==> config.mk <==
export PLATFORM = asap7
export DESIGN_NAME = uart_receiver
export DESIGN_NICKNAME = d
export VERILOG_FILES = /design/src/rtl/uart_pkg.sv /design/src/rtl/uart_rx_fifo.sv /design/src/rtl/uart_receiver.sv
export SDC_FILE = /design/constraint.sdc
export NUM_CORES = 1
export LEC_CHECK = 0
export ABC_AREA = 1
export BUFFER_PORTS_ARGS = -buffer_cell BUFx2_ASAP7_75t_R
export CORE_MARGIN = 1.5
export CORE_UTILIZATION = 49
export CORNER = TC
export CTS_CLUSTER_SIZE = 28
export DETAILED_ROUTE_END_ITERATION = 8
export HOLD_SLACK_MARGIN = 15.0
export PLACE_DENSITY_LB_ADDON = 0.05
export SLEW_MARGIN = 20
export SYNTH_ARGS = -nofsm -noshare
export SYNTH_HDL_FRONTEND = slang
export SYNTH_HIERARCHICAL = 1
export SYNTH_MINIMUM_KEEP_SIZE = 0
export SYNTH_SLANG_ARGS = --single-unit
==> constraint.sdc <==
# times in ps, capacitances in fF
create_clock -name Clock -period 420 [get_ports Clock]
set_input_delay 63 -clock Clock [delete_from_list [all_inputs] [get_ports Clock]]
set_output_delay 63 -clock Clock [all_outputs]
set_load 2 [all_outputs]
==> src/rtl/uart_pkg.sv <==
// -----------------------------------------------------------------------------
// uart_pkg
// Shared constants, receive FSM state type and baud divisor helper for the
// UART receive path.
//   OVERSAMPLE : ticks per bit time
//   DATA_BITS  : payload bits per frame (8N1)
//   SAMPLE_LO/SAMPLE_HI : first and last tick of the 3-sample majority vote;
//                         the bit decision is taken at SAMPLE_HI
// -----------------------------------------------------------------------------
package uart_pkg;

  localparam int OVERSAMPLE = 16;
  localparam int DATA_BITS  = 8;
  localparam int SAMPLE_LO  = 7;
  localparam int SAMPLE_HI  = 9;

  typedef enum logic [2:0] {
    IDLE,
    START,
    DATA,
    STOP,
    BREAK
  } rx_state_t;

  // Rounded clocks-per-tick: round(clk_freq / (baud_rate * OVERSAMPLE)).
  function automatic int calc_divisor(input int clk_freq, input int baud_rate);
    int den;
    den = baud_rate * OVERSAMPLE;
    return (clk_freq + den / 2) / den;
  endfunction

endpackage

==> src/rtl/uart_rx_fifo.sv <==
// -----------------------------------------------------------------------------
// uart_rx_fifo
// Show-ahead FIFO for received bytes. The head entry is always visible on
// RdData; RdEn pops it. A write while full is accepted only when a pop happens
// in the same cycle, otherwise the byte is discarded (the caller flags it).
//   Clock  : system clock, rising edge
//   Reset  : asynchronous, active-high; flushes the FIFO
//   WrEn   : push WrData
//   WrData : byte to push
//   RdEn   : pop head (ignored while Empty)
//   RdData : head entry (show-ahead)
//   Empty  : no entries held
//   Full   : DEPTH entries held
// DEPTH must be a power of two (pointers wrap by natural overflow), >= 2.
// -----------------------------------------------------------------------------
module uart_rx_fifo
  import uart_pkg::*;
#(
  parameter int DEPTH = 4
) (
  input  logic                 Clock,
  input  logic                 Reset,
  input  logic                 WrEn,
  input  logic [DATA_BITS-1:0] WrData,
  input  logic                 RdEn,
  output logic [DATA_BITS-1:0] RdData,
  output logic                 Empty,
  output logic                 Full
);

  localparam int PTR_W = $clog2(DEPTH);

  logic [DATA_BITS-1:0] r_mem [DEPTH];
  logic [PTR_W-1:0]     r_wr_ptr;
  logic [PTR_W-1:0]     r_rd_ptr;
  logic [PTR_W:0]       r_count;
  logic                 w_do_rd;
  logic                 w_do_wr;

  assign Empty   = (r_count == '0);
  assign Full    = (r_count == (PTR_W + 1)'(DEPTH));
  assign w_do_rd = RdEn && !Empty;
  // A pop in the same cycle frees the slot the push needs.
  assign w_do_wr = WrEn && (!Full || w_do_rd);
  assign RdData  = r_mem[r_rd_ptr];

  always_ff @(posedge Clock or posedge Reset) begin
    if (Reset) begin
      // NOTE: storage is reset too so the head reads 0 out of reset; this is
      // only cheap because the array is a handful of flops, not a RAM macro.
      for (int i = 0; i < DEPTH; i++) begin
        r_mem[i] <= '0;
      end
      r_wr_ptr <= '0;
      r_rd_ptr <= '0;
      r_count  <= '0;
    end else begin
      // NOTE: non-blocking assignments throughout clocked logic, so every flop
      // sees the pre-edge value of every other flop regardless of statement order.
      if (w_do_wr) begin
        r_mem[r_wr_ptr] <= WrData;
        r_wr_ptr        <= r_wr_ptr + PTR_W'(1);
      end
      if (w_do_rd) begin
        r_rd_ptr <= r_rd_ptr + PTR_W'(1);
      end
      case ({w_do_wr, w_do_rd})
        2'b10:   r_count <= r_count + (PTR_W + 1)'(1);
        2'b01:   r_count <= r_count - (PTR_W + 1)'(1);
        default: r_count <= r_count;
      endcase
    end
  end

endmodule

==> src/rtl/uart_receiver.sv <==
// -----------------------------------------------------------------------------
// uart_receiver
// 8N1 serial receiver with 16x oversampling, 3-sample majority voting, a
// show-ahead receive FIFO and sticky line-error flags.
//   Clock    : system clock, rising edge
//   Reset    : asynchronous, active-high; aborts any frame, flushes the FIFO
//   Rxd      : asynchronous serial input, idles high
//   RdEn     : pop the FIFO head (ignored while Empty)
//   RdData   : FIFO head byte (show-ahead)
//   Empty    : FIFO holds no bytes
//   FrameErr : sticky; stop bit sampled low
//   Overrun  : sticky; byte dropped because the FIFO was full
//   ErrClr   : clears both sticky flags; a simultaneous set wins
// -----------------------------------------------------------------------------
module uart_receiver
  import uart_pkg::*;
#(
  parameter int CLK_FREQ   = 50_000_000,
  parameter int BAUD_RATE  = 115200,
  parameter int FIFO_DEPTH = 4
) (
  input  logic                 Clock,
  input  logic                 Reset,
  input  logic                 Rxd,
  input  logic                 RdEn,
  input  logic                 ErrClr,
  output logic [DATA_BITS-1:0] RdData,
  output logic                 Empty,
  output logic                 FrameErr,
  output logic                 Overrun
);

  localparam int DIVISOR = calc_divisor(CLK_FREQ, BAUD_RATE);
  localparam int DIV_W   = (DIVISOR > 1) ? $clog2(DIVISOR) : 1;
  localparam int TICK_W  = $clog2(OVERSAMPLE);
  localparam int IDX_W   = $clog2(DATA_BITS);

  logic                 r_sync1;
  logic                 r_sync2;
  logic                 w_rxd_s;
  rx_state_t            r_state;
  rx_state_t            w_state_next;
  logic [DIV_W-1:0]     r_div_cnt;
  logic [TICK_W-1:0]    r_tick_cnt;
  logic [TICK_W-1:0]    w_tick_next;
  logic                 r_samp_lo;
  logic                 r_samp_mid;
  logic [IDX_W-1:0]     r_bit_idx;
  logic [DATA_BITS-1:0] r_shift;
  logic                 r_frame_err;
  logic                 r_overrun;
  logic                 w_run;
  logic                 w_tick;
  logic                 w_decide;
  logic                 w_vote;
  logic                 w_shift_en;
  logic                 w_push;
  logic                 w_ferr_set;
  logic                 w_ovr_set;
  logic                 w_full;

  // ---------------------------------------------------------------------------
  // Input synchronizer; flops reset to the idle (high) line level so reset
  // release never looks like a start edge.
  // ---------------------------------------------------------------------------
  always_ff @(posedge Clock or posedge Reset) begin
    if (Reset) begin
      r_sync1 <= 1'b1;
      r_sync2 <= 1'b1;
    end else begin
      r_sync1 <= Rxd;
      r_sync2 <= r_sync1;
    end
  end

  assign w_rxd_s = r_sync2;

  // ---------------------------------------------------------------------------
  // Tick generator and bit-time tick counter. Both are held at zero outside
  // the frame states, so counting restarts exactly when the start edge moves
  // the FSM out of IDLE and all sample points are phase-aligned to that edge.
  // ---------------------------------------------------------------------------
  assign w_run       = (r_state == START) || (r_state == DATA) || (r_state == STOP);
  assign w_tick      = w_run && (r_div_cnt == DIV_W'(DIVISOR - 1));
  assign w_tick_next = r_tick_cnt + TICK_W'(1);
  assign w_decide    = w_tick && (w_tick_next == TICK_W'(SAMPLE_HI));
  // The third vote is the live synchronized sample at the decision tick.
  assign w_vote      = (r_samp_lo & r_samp_mid) | (r_samp_lo & w_rxd_s) |
                       (r_samp_mid & w_rxd_s);

  always_ff @(posedge Clock or posedge Reset) begin
    if (Reset) begin
      r_div_cnt  <= '0;
      r_tick_cnt <= '0;
      r_samp_lo  <= 1'b0;
      r_samp_mid <= 1'b0;
    end else begin
      if (!w_run) begin
        r_div_cnt  <= '0;
        r_tick_cnt <= '0;
      end else if (w_tick) begin
        r_div_cnt  <= '0;
        r_tick_cnt <= w_tick_next;
      end else begin
        r_div_cnt  <= r_div_cnt + DIV_W'(1);
      end
      if (w_tick && (w_tick_next == TICK_W'(SAMPLE_LO))) begin
        r_samp_lo <= w_rxd_s;
      end
      if (w_tick && (w_tick_next == TICK_W'(SAMPLE_LO + 1))) begin
        r_samp_mid <= w_rxd_s;
      end
    end
  end

  // ---------------------------------------------------------------------------
  // Receive FSM
  // ---------------------------------------------------------------------------
  always_ff @(posedge Clock or posedge Reset) begin
    if (Reset) begin
      r_state <= IDLE;
    end else begin
      r_state <= w_state_next;
    end
  end

  always_comb begin
    // NOTE: every signal written here gets a default first; a path that left
    // one unassigned would infer a latch.
    w_state_next = r_state;
    w_shift_en   = 1'b0;
    w_push       = 1'b0;
    w_ferr_set   = 1'b0;
    case (r_state)
      IDLE: begin
        if (!w_rxd_s) begin
          w_state_next = START;
        end
      end
      START: begin
        if (w_decide) begin
          w_state_next = w_vote ? IDLE : DATA;
        end
      end
      DATA: begin
        if (w_decide) begin
          w_shift_en = 1'b1;
          if (r_bit_idx == IDX_W'(DATA_BITS - 1)) begin
            w_state_next = STOP;
          end
        end
      end
      STOP: begin
        // Leaving at the stop-bit decision, not its end, leaves half a bit of
        // slack for the next frame's start edge.
        if (w_decide) begin
          if (w_vote) begin
            w_push       = 1'b1;
            w_state_next = IDLE;
          end else begin
            w_ferr_set   = 1'b1;
            w_state_next = BREAK;
          end
        end
      end
      BREAK: begin
        if (w_rxd_s) begin
          w_state_next = IDLE;
        end
      end
      default: w_state_next = IDLE;
    endcase
  end

  // LSB arrives first, so each new bit enters at the top and shifts down.
  always_ff @(posedge Clock or posedge Reset) begin
    if (Reset) begin
      r_bit_idx <= '0;
      r_shift   <= '0;
    end else begin
      if (r_state != DATA) begin
        r_bit_idx <= '0;
      end else if (w_shift_en) begin
        r_bit_idx <= r_bit_idx + IDX_W'(1);
      end
      if (w_shift_en) begin
        r_shift <= {w_vote, r_shift[DATA_BITS-1:1]};
      end
    end
  end

  // ---------------------------------------------------------------------------
  // Sticky error flags; a set in the same cycle as ErrClr wins.
  // ---------------------------------------------------------------------------
  // A full FIFO still takes the byte if the bus pops in the same cycle.
  assign w_ovr_set = w_push && w_full && !RdEn;

  always_ff @(posedge Clock or posedge Reset) begin
    if (Reset) begin
      r_frame_err <= 1'b0;
      r_overrun   <= 1'b0;
    end else begin
      if (w_ferr_set) begin
        r_frame_err <= 1'b1;
      end else if (ErrClr) begin
        r_frame_err <= 1'b0;
      end
      if (w_ovr_set) begin
        r_overrun <= 1'b1;
      end else if (ErrClr) begin
        r_overrun <= 1'b0;
      end
    end
  end

  assign FrameErr = r_frame_err;
  assign Overrun  = r_overrun;

  uart_rx_fifo #(
    .DEPTH (FIFO_DEPTH)
  ) u_fifo (
    .Clock  (Clock),
    .Reset  (Reset),
    .WrEn   (w_push),
    .WrData (r_shift),
    .RdEn   (RdEn),
    .RdData (RdData),
    .Empty  (Empty),
    .Full   (w_full)
  );

endmodule

==> results of run 1 <==
[metrics by stage]
stage / utilization [%] / hold WS (ps) / setup WS, ps
5_1_grt: 57.0 / 20.4 / 22.8
4_1_cts: 57.0 / 23.5 / 36.1
6_report: 57.0 / 26.3 / 41.7
2_1_floorplan: - / 46.6 / 37.8
3_3_place_gp: 55.4 / 47.0 / 66.3
3_5_place_dp: 55.4 / 47.6 / 59.3
[per-layer routing]
layer	global-route usage, %	vias to the layer above
M1	-	1321
M6	0	0
M2	13.4	1829
M4	1.87	20
M5	1.81	0
M3	12.3	95
M7	0	-
[area by class of cell]
class / instances / area [um2]
fillers: 603 / 46.7
flip-flops and latches: 68 / 25.8
multi-input cells: 247 / 25.4
tie cells: 68 / 2.97
well taps: 76 / 2.22
inverters: 45 / 2.04
repair buffers: 24 / 1.85
clock buffers: 16 / 1.60
[synthesized netlist by cell type]
master,n
INVx2,1
BUFx12f,4
AO32x1,1
OR4x2,9
INVx1,43
NAND3x2,1
AO22x1,1
DFFASRHQNx1,68
OR4x1,2
AOI211x1,1
NAND2x2,9
OAI21x1,10
INVx5,1
OR3x1,3
XOR2x2,11
NAND2x1,28
NOR2x2,4
TIEHIx1,2
MAJx2,1
AND2x2,8
OR2x4,1
OA21x2,3
NOR3x1,1
AOI21x1,3
AND3x1,8
BUFx3,2
AO21x1,66
NOR2x1,50
NAND3x1,7
BUFx2,4
AO21x2,14
BUFx6f,2
AND2x4,5
[state kept, by name, summed over array words and instances (netlist names)]
name and cells:
u_fifo/r_mem 32, r_shift 8, r_div_cnt 5, r_tick_cnt 4, r_bit_idx 3, r_state 3
u_fifo/r_count 3, u_fifo/r_rd_ptr 2, u_fifo/r_wr_ptr 2, FrameErr 1, Overrun 1, r_samp_lo 1
r_samp_mid 1, r_sync1 1, r_sync2 1
[where the power goes]
group | internal, W | total, W | switching, W
Combinational | 0.0000722 | 0.000149 | 0.0000765
Clock | 0.0000619 | 0.000126 | 0.0000639
Sequential | 0.000156 | 0.000168 | 0.0000124
Total | 0.000290 | 0.000443 | 0.000153
[cells by family (layout without fill, tap and decap cells)]
kind of cell,after synthesis,after routing,share of synthesized area [%]
AND/OR/NAND/NOR,136,136,25.5
AO/OA/AOI/OAI,99,99,17.1
flip-flops,68,68,46.8
buffers and inverters,57,85,6.98
XOR/XNOR,11,11,3.20
other,2,68,0.159
adder cells (fa/ha/maj),1,1,0.238
[worst min path at each step]
stage	cells past startpoint	slack (ps)	to	startpoint
after floorplan	1	47	r_sync2	r_sync1
after global placement	1	47	r_sync2	r_sync1
after detailed placement	1	48	r_sync2	r_sync1
after CTS	4	23	Overrun	RdEn
after global routing	4	20	Overrun	RdEn
final	4	26	Overrun	RdEn
[worst register-to-register path: cells and delay by family (launching register included)]
family | cells | stage delay, ps
XOR/XNOR | 1 | 31
flip-flops | 1 | 81
buffers and inverters | 2 | 33
AND/OR/NAND/NOR | 5 | 127
AO/OA/AOI/OAI | 2 | 76
[timing repair]
item | 4_1_cts | 5_1_grt
hold buffers | 2 | 0
endpoints found under the hold margin | 1 | 0
setup endpoints to repair | 0 | 0
==> flow_metrics.env, run 1 <==
export IMPL_placed_cells_incl_taps=526
export IMPL_syn_inst=374
export IMPL_start_kind="flip-flop"
export IMPL_worstMarginPinSlew_ps=144
export IMPL_cpMostUsedCell="AO21x1"
export IMPL_grt_total_usage_pct=6.02
export IMPL_cp_cell_sequence="BUFx3 -> INVx1 -> AO21x1 -> AO21x1 -> NAND2x1 -> BUFx2"
export IMPL_r2r_start="r_tick_cnt[0]"
export IMPL_cts_max_path_buffers=2
export IMPL_max_freq_mhz=2640
export IMPL_gp_congestion=0.522
export IMPL_p_leak_nw=46.4
export IMPL_min_period_over_period_pct=90.1
export IMPL_routed_wl_um=862
export IMPL_criticalPathCategory="flip-flop to primary output"
export IMPL_synthTopCellsByArea="DFFASRHQNx1 (47%), AO21x1 (10%), NOR2x1 (7.9%)"
export IMPL_cts_sinks=68
export IMPL_min_period_ps=378
export IMPL_end_kind="primary output"
export IMPL_hold_violations=0
export IMPL_dpl_cell_area_um2=60.1
export IMPL_cp_max_fo=17
export IMPL_cts_tree="built"
export IMPL_setup_viol_count_final=0
export IMPL_drv_slew=0
export IMPL_syn2layout_area_growth_pct=12.2
export IMPL_cp_startpoint="u_fifo/r_rd_ptr[1]"
export IMPL_reg2reg_to="u_fifo/r_mem[26]"
export IMPL_finalNonFillerCells=544
export IMPL_die_h_um=13.6
export IMPL_vias=3265
export IMPL_dp_hpwl_um=627
export IMPL_vias_per_cell=6.00
export IMPL_slew_headroom_pct=55.0
export IMPL_stdcell_area_um2=61.9
export IMPL_drive_gt1_share_pct=23.1
export IMPL_crit_path_top_delay_cell="DFFASRHQNx1"
export IMPL_yosysSeqAreaShare_pct=46.8
export IMPL_ys_seq_elements=68
export IMPL_grt_pass1_wl_um=1450
export IMPL_crit_family="buffers and inverters"
export IMPL_diodes=0
export IMPL_start_util_pct=50.8
export IMPL_critical_path_max_stage_delay_ps=60
export IMPL_status="finished clean"
export IMPL_insertion_delay_ps=63
export IMPL_wl_per_cell_um=1.58
export IMPL_critPathBufInv=3
export IMPL_reg2reg_depth=10
export IMPL_rows=38
export IMPL_final_net_count=468
export IMPL_required_ps=357
export IMPL_cts_setup_buffers=0
export IMPL_hold_class="input pin to flip-flop"
export IMPL_layout_common_cells="DFFASRHQNx1 (68), TIEHIx1 (68), AO21x1 (66)"
export IMPL_cts_reportedPaths_clkPinSlew_ps=34
export IMPL_finalPower_w=0.000443
export IMPL_grt_remaining_overflow=0
export IMPL_routed_wl_m3_um=441
export IMPL_worstPathArrival_ps=315
export IMPL_wl_m2_um=352
export IMPL_wl_m4_um=49
export IMPL_cap_violations=0
export IMPL_ios=16
export IMPL_port_buffers=15
export IMPL_drt_pre_antenna_iters=6
export IMPL_drtIter0Drc=80
export IMPL_clockRootBuffer="BUFx2"
export IMPL_worstSetupEndpoint="RdData[0]"
export IMPL_drc=0
export IMPL_dr_max_layer_used="M5"
export IMPL_path_depth=6
export IMPL_ys_warn_count=33
export IMPL_synth_area_per_cell_um2=0.147
export IMPL_cts_resized=0
export IMPL_fin_tns_setup_ps=0
export IMPL_r2r_slack_ps=55
export IMPL_core_um2=109
export IMPL_yosysTopAreaCellShare_pct=46.8
export IMPL_cts_buffers=9
export IMPL_dieArea_um2=185
export IMPL_htreeDepth=3
export IMPL_grt_max_degree=40
export IMPL_netlist_area_um2=55.1
export IMPL_power_density_nw_per_um2=7160
export IMPL_synth_top_cell_by_area="DFFASRHQNx1"
export IMPL_ir_worst_vdd_mv=5.39
export IMPL_rsz0062_at_grt="false"
export IMPL_die_w_um=13.6
export IMPL_ys_types=33
export IMPL_finClkSkew_ps=5.92
export IMPL_antenna_left=0
export IMPL_grt_pass1_vias=3105
Power figures use the tool's default switching activity.
==> run 2, diff against run 1 <==
--- a/config.mk
+++ b/config.mk
@@ -5,10 +5,9 @@
 export SDC_FILE = /design/constraint.sdc
 export NUM_CORES = 1
 export LEC_CHECK = 0
-export ABC_AREA = 1
 export BUFFER_PORTS_ARGS = -buffer_cell BUFx2_ASAP7_75t_R
 export CORE_MARGIN = 1.5
-export CORE_UTILIZATION = 49
+export CORE_UTILIZATION = 55
 export CORNER = TC
 export CTS_CLUSTER_SIZE = 28
 export DETAILED_ROUTE_END_ITERATION = 8
==> run 2 against run 1 <==
Net effect:
- worst setup slack lost 5.2 ps
- sequential power shrank 33%
- non-clock buffer count shrank 1
- fmax shrank 1.4%
- combinational power shrank 88%
- critical path depth grew 1
- design area shrank 1.5%
==> flow_metrics.env, run 2 <==
export IMPL_port_buffers=15
export IMPL_die_w_um=13.0
export IMPL_drt_pre_antenna_iters=4
export IMPL_final_net_count=473
export IMPL_async_flop_share_pct=100
export IMPL_antenna_left=0
export IMPL_finClkSkew_ps=6.63
export IMPL_fin_util_pct=62.7
export IMPL_max_freq_mhz=2610
export IMPL_synth_common_cells="DFFASRHQNx1 (68), INVx1 (61), AO21x1 (37)"
export IMPL_routed_wl_um=944
export IMPL_syn2layout_area_growth_pct=10.1
export IMPL_grt_total_usage_pct=7.09
export IMPL_grt_pass1_wl_um=1570
export IMPL_cts_reportedPaths_clkPinSlew_ps=33
export IMPL_drc=0
export IMPL_criticalPathCategory="flip-flop to flip-flop"
export IMPL_end_kind="flip-flop"
export IMPL_yosysSeqAreaShare_pct=46.6
export IMPL_required_ps=465
export IMPL_grt_max_degree=40
export IMPL_dieArea_um2=170
export IMPL_drive_gt1_share_pct=25.2
export IMPL_layout_common_cells="DFFASRHQNx1 (68), TIEHIx1 (68), INVx1 (61)"
export IMPL_clockRootBuffer="BUFx2"
export IMPL_core_um2=97.1
export IMPL_grt_remaining_overflow=0
export IMPL_vias=3717
export IMPL_ir_worst_vdd_mv=1.45
export IMPL_start_util_pct=57.0
export IMPL_setup_viol_count_final=0
export IMPL_yosysTopAreaCellShare_pct=46.6
export IMPL_ys_warn_count=33
export IMPL_hold_class="input pin to flip-flop"
export IMPL_min_period_over_period_pct=91.3
export IMPL_dpl_cell_area_um2=59.2
export IMPL_placed_cells_incl_taps=527
export IMPL_worstPathArrival_ps=429
export IMPL_ios=16
export IMPL_netlist_area_um2=55.3
export IMPL_grt_pass1_vias=3390
export IMPL_power_density_nw_per_um2=4210
export IMPL_rsz0062_at_grt="false"
export IMPL_cts_tree="built"
export IMPL_status="finished clean"
export IMPL_synth_top_cell_by_area="DFFASRHQNx1"
export IMPL_yosysMostFrequentCell="DFFASRHQNx1"
export IMPL_cts_buffers=9
export IMPL_ys_types=39
export IMPL_largest_register_ffs=32
export IMPL_largest_register="u_fifo/r_mem"
export IMPL_synth_ff_type="DFFASRHQNx1"
export IMPL_hold_violations=0
export IMPL_cts_sinks=68
export IMPL_wl_per_cell_um=1.73
export IMPL_htreeDepth=3
export IMPL_start_kind="flip-flop"
export IMPL_syn_inst=393
export IMPL_p_leak_nw=47.9
export IMPL_drtIter0Drc=101
export IMPL_diodes=0
export IMPL_cts_resized=0
export IMPL_vias_per_cell=6.82
export IMPL_synth_area_per_cell_um2=0.141
export IMPL_rows=36
export IMPL_whs_ps=20.9
export IMPL_ys_seq_elements=68
export IMPL_cts_max_path_buffers=2
export IMPL_stdcell_area_um2=60.9
export IMPL_min_period_ps=383
export IMPL_cp_max_fo=11
export IMPL_cap_violations=0
export IMPL_gp_congestion=0.545
export IMPL_synthTopCellsByArea="DFFASRHQNx1 (47%), OA21x2 (6.6%), AO21x1 (5.9%)"
export IMPL_die_h_um=13.0
export IMPL_dp_hpwl_um=684
export IMPL_slew_headroom_pct=50.0
export IMPL_finalNonFillerCells=545
export IMPL_largestRegisters="u_fifo/r_mem x32, r_shift x8, r_div_cnt x5"
export IMPL_insertion_delay_ps=64
export IMPL_worstMarginPinSlew_ps=160
export IMPL_fin_tns_setup_ps=0
export IMPL_drv_slew=0
[run 2: per-stage QoR]
step	setup slack [ps]	power (W)
6_report	36.5	0.000256
2_1_floorplan	74.7	0.000131
4_1_cts	37.3	0.000257
5_1_grt	22.0	0.000264
3_5_place_dp	45.2	0.000134
3_3_place_gp	50.7	0.000134
[run 2: power by group]
part	total [W]	switching, W	internal [W]
logic	0.0000183	0.0000132	0.00000511
registers	0.000112	0.000000716	0.000111
clock network	0.000126	0.0000680	0.0000578
total	0.000256	0.0000819	0.000174
[run 2: worst max-delay path: stages (launching register included)]
cell and delay (ps):
DFFASRHQNx1 93, NAND2x2 31, AND5x2 45, AND4x2 57
INVx3 20, OR3x1 56, NOR2x2 31, OA21x2 30
[run 2: timing repair]
item,in CTS,in global routing
hold endpoints to repair,1,0
hold buffers,2,0
setup buffers,0,0
[run 2: layout make-up]
type,count,area (um2)
tap,72,2.10
clock inverter,2,0.160
fill,539,36.2
timing repair buffer,23,1.76
sequential,68,25.8
clock buffer,14,1.41
multi-input combinational,233,23.8
tie,68,2.97
inverter,65,2.96
[run 2: path summary, 6_finish.rpt]
path	start	to	slack, ps	cells after the start
max in group asynchronous	Reset	r_sync1	338	3
min in group asynchronous	Reset	r_state[2]	27	3
hold reg to reg	r_sync1	r_sync2	45	1
hold / removal	ErrClr	FrameErr	21	3
setup reg to reg	r_state[0]	u_fifo/r_mem[15]	37	7
setup / recovery	r_state[0]	u_fifo/r_mem[15]	37	7
[run 2: logic make-up after synthesis]
logic type	Yosys count	synth area share, %
other	2	0.158
xor gates and xnor gates	7	2.06
DFF	68	46.6
buffers and inverters	90	10.3
adders and majority gates	1	0.237
AOI/OAI and AO/OA	105	19.8
and+or+nand+nor	120	20.9
[run 2: per-layer routing]
metal | global-route usage (%) | wire length, um | vias to the layer above
M7 | 0 | 0 | -
M5 | 1.84 | 14 | 0
M1 | - | - | 1407
M6 | 0 | 0 | 0
M2 | 16.3 | 362 | 2093
M4 | 1.45 | 71 | 22
M3 | 14.9 | 495 | 195
==> run 3, diff against run 2 <==
--- a/config.mk
+++ b/config.mk
@@ -6,8 +6,10 @@
 export NUM_CORES = 1
 export LEC_CHECK = 0
 export BUFFER_PORTS_ARGS = -buffer_cell BUFx2_ASAP7_75t_R
+export CELL_PAD_IN_SITES_DETAIL_PLACEMENT = 0
+export CELL_PAD_IN_SITES_GLOBAL_PLACEMENT = 1
 export CORE_MARGIN = 1.5
-export CORE_UTILIZATION = 55
+export CORE_UTILIZATION = 50
 export CORNER = TC
 export CTS_CLUSTER_SIZE = 28
 export DETAILED_ROUTE_END_ITERATION = 8
==> run 3 against run 2 <==
Net effect:
- utilization down 5.9 points
- count of clock-buffer cells in the layout is 2 higher
- hold slack gained 7.4 ps
- first-iteration DRC count up 31%
- sequential cell count unchanged
- power grew 0.30%
- highest routed layer unchanged
- fmax shrank 3.5%
- clock power is essentially flat
- design area increased by 0.36%
- sequential power is essentially flat
- critical path depth stayed put
- non-clock buffer count is 1 higher
==> flow_metrics.env, run 3 (synthesized netlist as in run 2, its figures left out) <==
export IMPL_status="finished clean"
export IMPL_die_w_um=13.5
export IMPL_hold_class="input pin to async pin"
export IMPL_die_h_um=13.5
export IMPL_stdcell_area_um2=61.1
export IMPL_cp_max_fo=11
export IMPL_rows=38
export IMPL_r2r_slack_ps=22
export IMPL_cts_buffers=9
export IMPL_worstSetupEndpoint="u_fifo/r_mem[6]"
export IMPL_power_density_nw_per_um2=4200
export IMPL_reg2reg_to="u_fifo/r_mem[6]"
export IMPL_antenna_left=0
export IMPL_required_ps=465
export IMPL_drtIter0Drc=132
export IMPL_grt_pass1_vias=3414
export IMPL_dieArea_um2=183
export IMPL_start_kind="flip-flop"
export IMPL_finalWorstSetupSlack_ps=22.5
export IMPL_dr_max_layer_used="M5"
export IMPL_drive_gt1_share_pct=25.3
export IMPL_vias=3692
export IMPL_largest_register_ffs=32
export IMPL_cts_resized=0
export IMPL_routed_wl_um=980
export IMPL_cts_tree="built"
export IMPL_wl_m2_um=412
export IMPL_grt_pass1_wl_um=1640
export IMPL_hold_violations=0
export IMPL_placed_cells_incl_taps=531
export IMPL_finalNonFillerCells=550
export IMPL_max_freq_mhz=2520
export IMPL_gp_congestion=0.518
export IMPL_dpl_cell_area_um2=59.3
export IMPL_cts_sinks=68
export IMPL_r2r_start="r_state[1]"
export IMPL_end_kind="flip-flop"
export IMPL_core_um2=107
export IMPL_min_period_ps=398
export IMPL_rsz0062_at_grt="false"
export IMPL_setup_viol_count_final=0
export IMPL_syn2layout_area_growth_pct=10.5
export IMPL_grt_max_degree=40
export IMPL_wl_per_cell_um=1.78
export IMPL_reg2reg_depth=7
export IMPL_worstMarginPinSlew_ps=160
export IMPL_wl_m4_um=73
export IMPL_largestRegisters="u_fifo/r_mem x32, r_shift x8, r_div_cnt x5"
export IMPL_finClkSkew_ps=5.97
export IMPL_cts_max_path_buffers=2
export IMPL_slew_headroom_pct=50.1
export IMPL_cts_reportedPaths_clkPinSlew_ps=34
export IMPL_dp_hpwl_um=702
export IMPL_clockRootBuffer="BUFx2"
export IMPL_start_util_pct=51.5
export IMPL_cap_violations=0
export IMPL_ir_worst_vdd_mv=1.46
export IMPL_final_net_count=474
export IMPL_routed_wl_m3_um=480
export IMPL_min_period_over_period_pct=94.6
export IMPL_drv_slew=0
export IMPL_layout_common_cells="DFFASRHQNx1 (68), TIEHIx1 (68), INVx1 (61)"
export IMPL_diodes=0
export IMPL_ios=16
export IMPL_criticalPathCategory="flip-flop to flip-flop"
export IMPL_grt_remaining_overflow=0
export IMPL_htreeDepth=3
export IMPL_dp_slack_ps=34.4
export IMPL_drc=0
export IMPL_port_buffers=15
export IMPL_p_leak_nw=47.9
export IMPL_finalPower_w=0.000257
export IMPL_drt_pre_antenna_iters=2
export IMPL_vias_per_cell=6.71
export IMPL_worstPathArrival_ps=443
export IMPL_cp_startpoint="r_state[1]"
export IMPL_largest_register="u_fifo/r_mem"
export IMPL_grt_total_usage_pct=6.88
export IMPL_insertion_delay_ps=63
export IMPL_fin_tns_setup_ps=0
-- run 3: worst min path at each step --
| stage | from | end | cells past startpoint |
|---|---|---|---|
| 2_1_floorplan | r_sync1 | r_sync2 | 1 |
| 3_3_place_gp | r_sync1 | r_sync2 | 1 |
| 3_5_place_dp | r_sync1 | r_sync2 | 1 |
| 4_1_cts | ErrClr | Overrun | 3 |
| 5_1_grt | Rxd | r_sync1 | 3 |
| 6_report | Reset | r_state[0] | 3 |
-- run 3: through the flow --
step / utilization, % / hold WS [ps]
finish: 56.9 / 28.3
CTS: 56.8 / 18.2
floorplan: - / 46.6
global route: 56.9 / 21.0
detailed placement: 55.2 / 48.0
global placement: 55.2 / 47.7
-- run 3: cell type report --
cell class	instances	area, um2
clock buffers	16	1.60
fillers	618	46.3
inverters	65	2.96
multi-input cells	233	23.8
flip-flops and latches	68	25.8
well taps	76	2.22
tie cells	68	2.97
repair buffers	24	1.84
-- run 3: timing repair --
item	4_1_cts	5_1_grt
hold buffers	2	1
hold endpoints to repair	1	1
setup buffers	0	0
-- run 3: report_power, final --
part	switching, W	internal (W)	leakage, nW
Combinational	0.0000133	0.00000524	35.9
Clock	0.0000643	0.0000619	1.84
Sequential	0.000000679	0.000112	10.2
Total	0.0000783	0.000179	47.9
-- run 3: routing by layer --
metal	vias up	GRT usage (%)
M3	164	13.2
M5	0	1.93
M4	15	1.66
M6	0	0
M7	-	0
M2	2103	17.0
M1	1410	-
-- run 3: worst max-delay path, stage by stage (launching register included) --
cell and delay (ps):
DFFASRHQNx1 102, NAND2x2 31, AND5x2 45, AND4x2 57
INVx3 20, OR3x1 57, NOR2x2 33, OA21x2 30
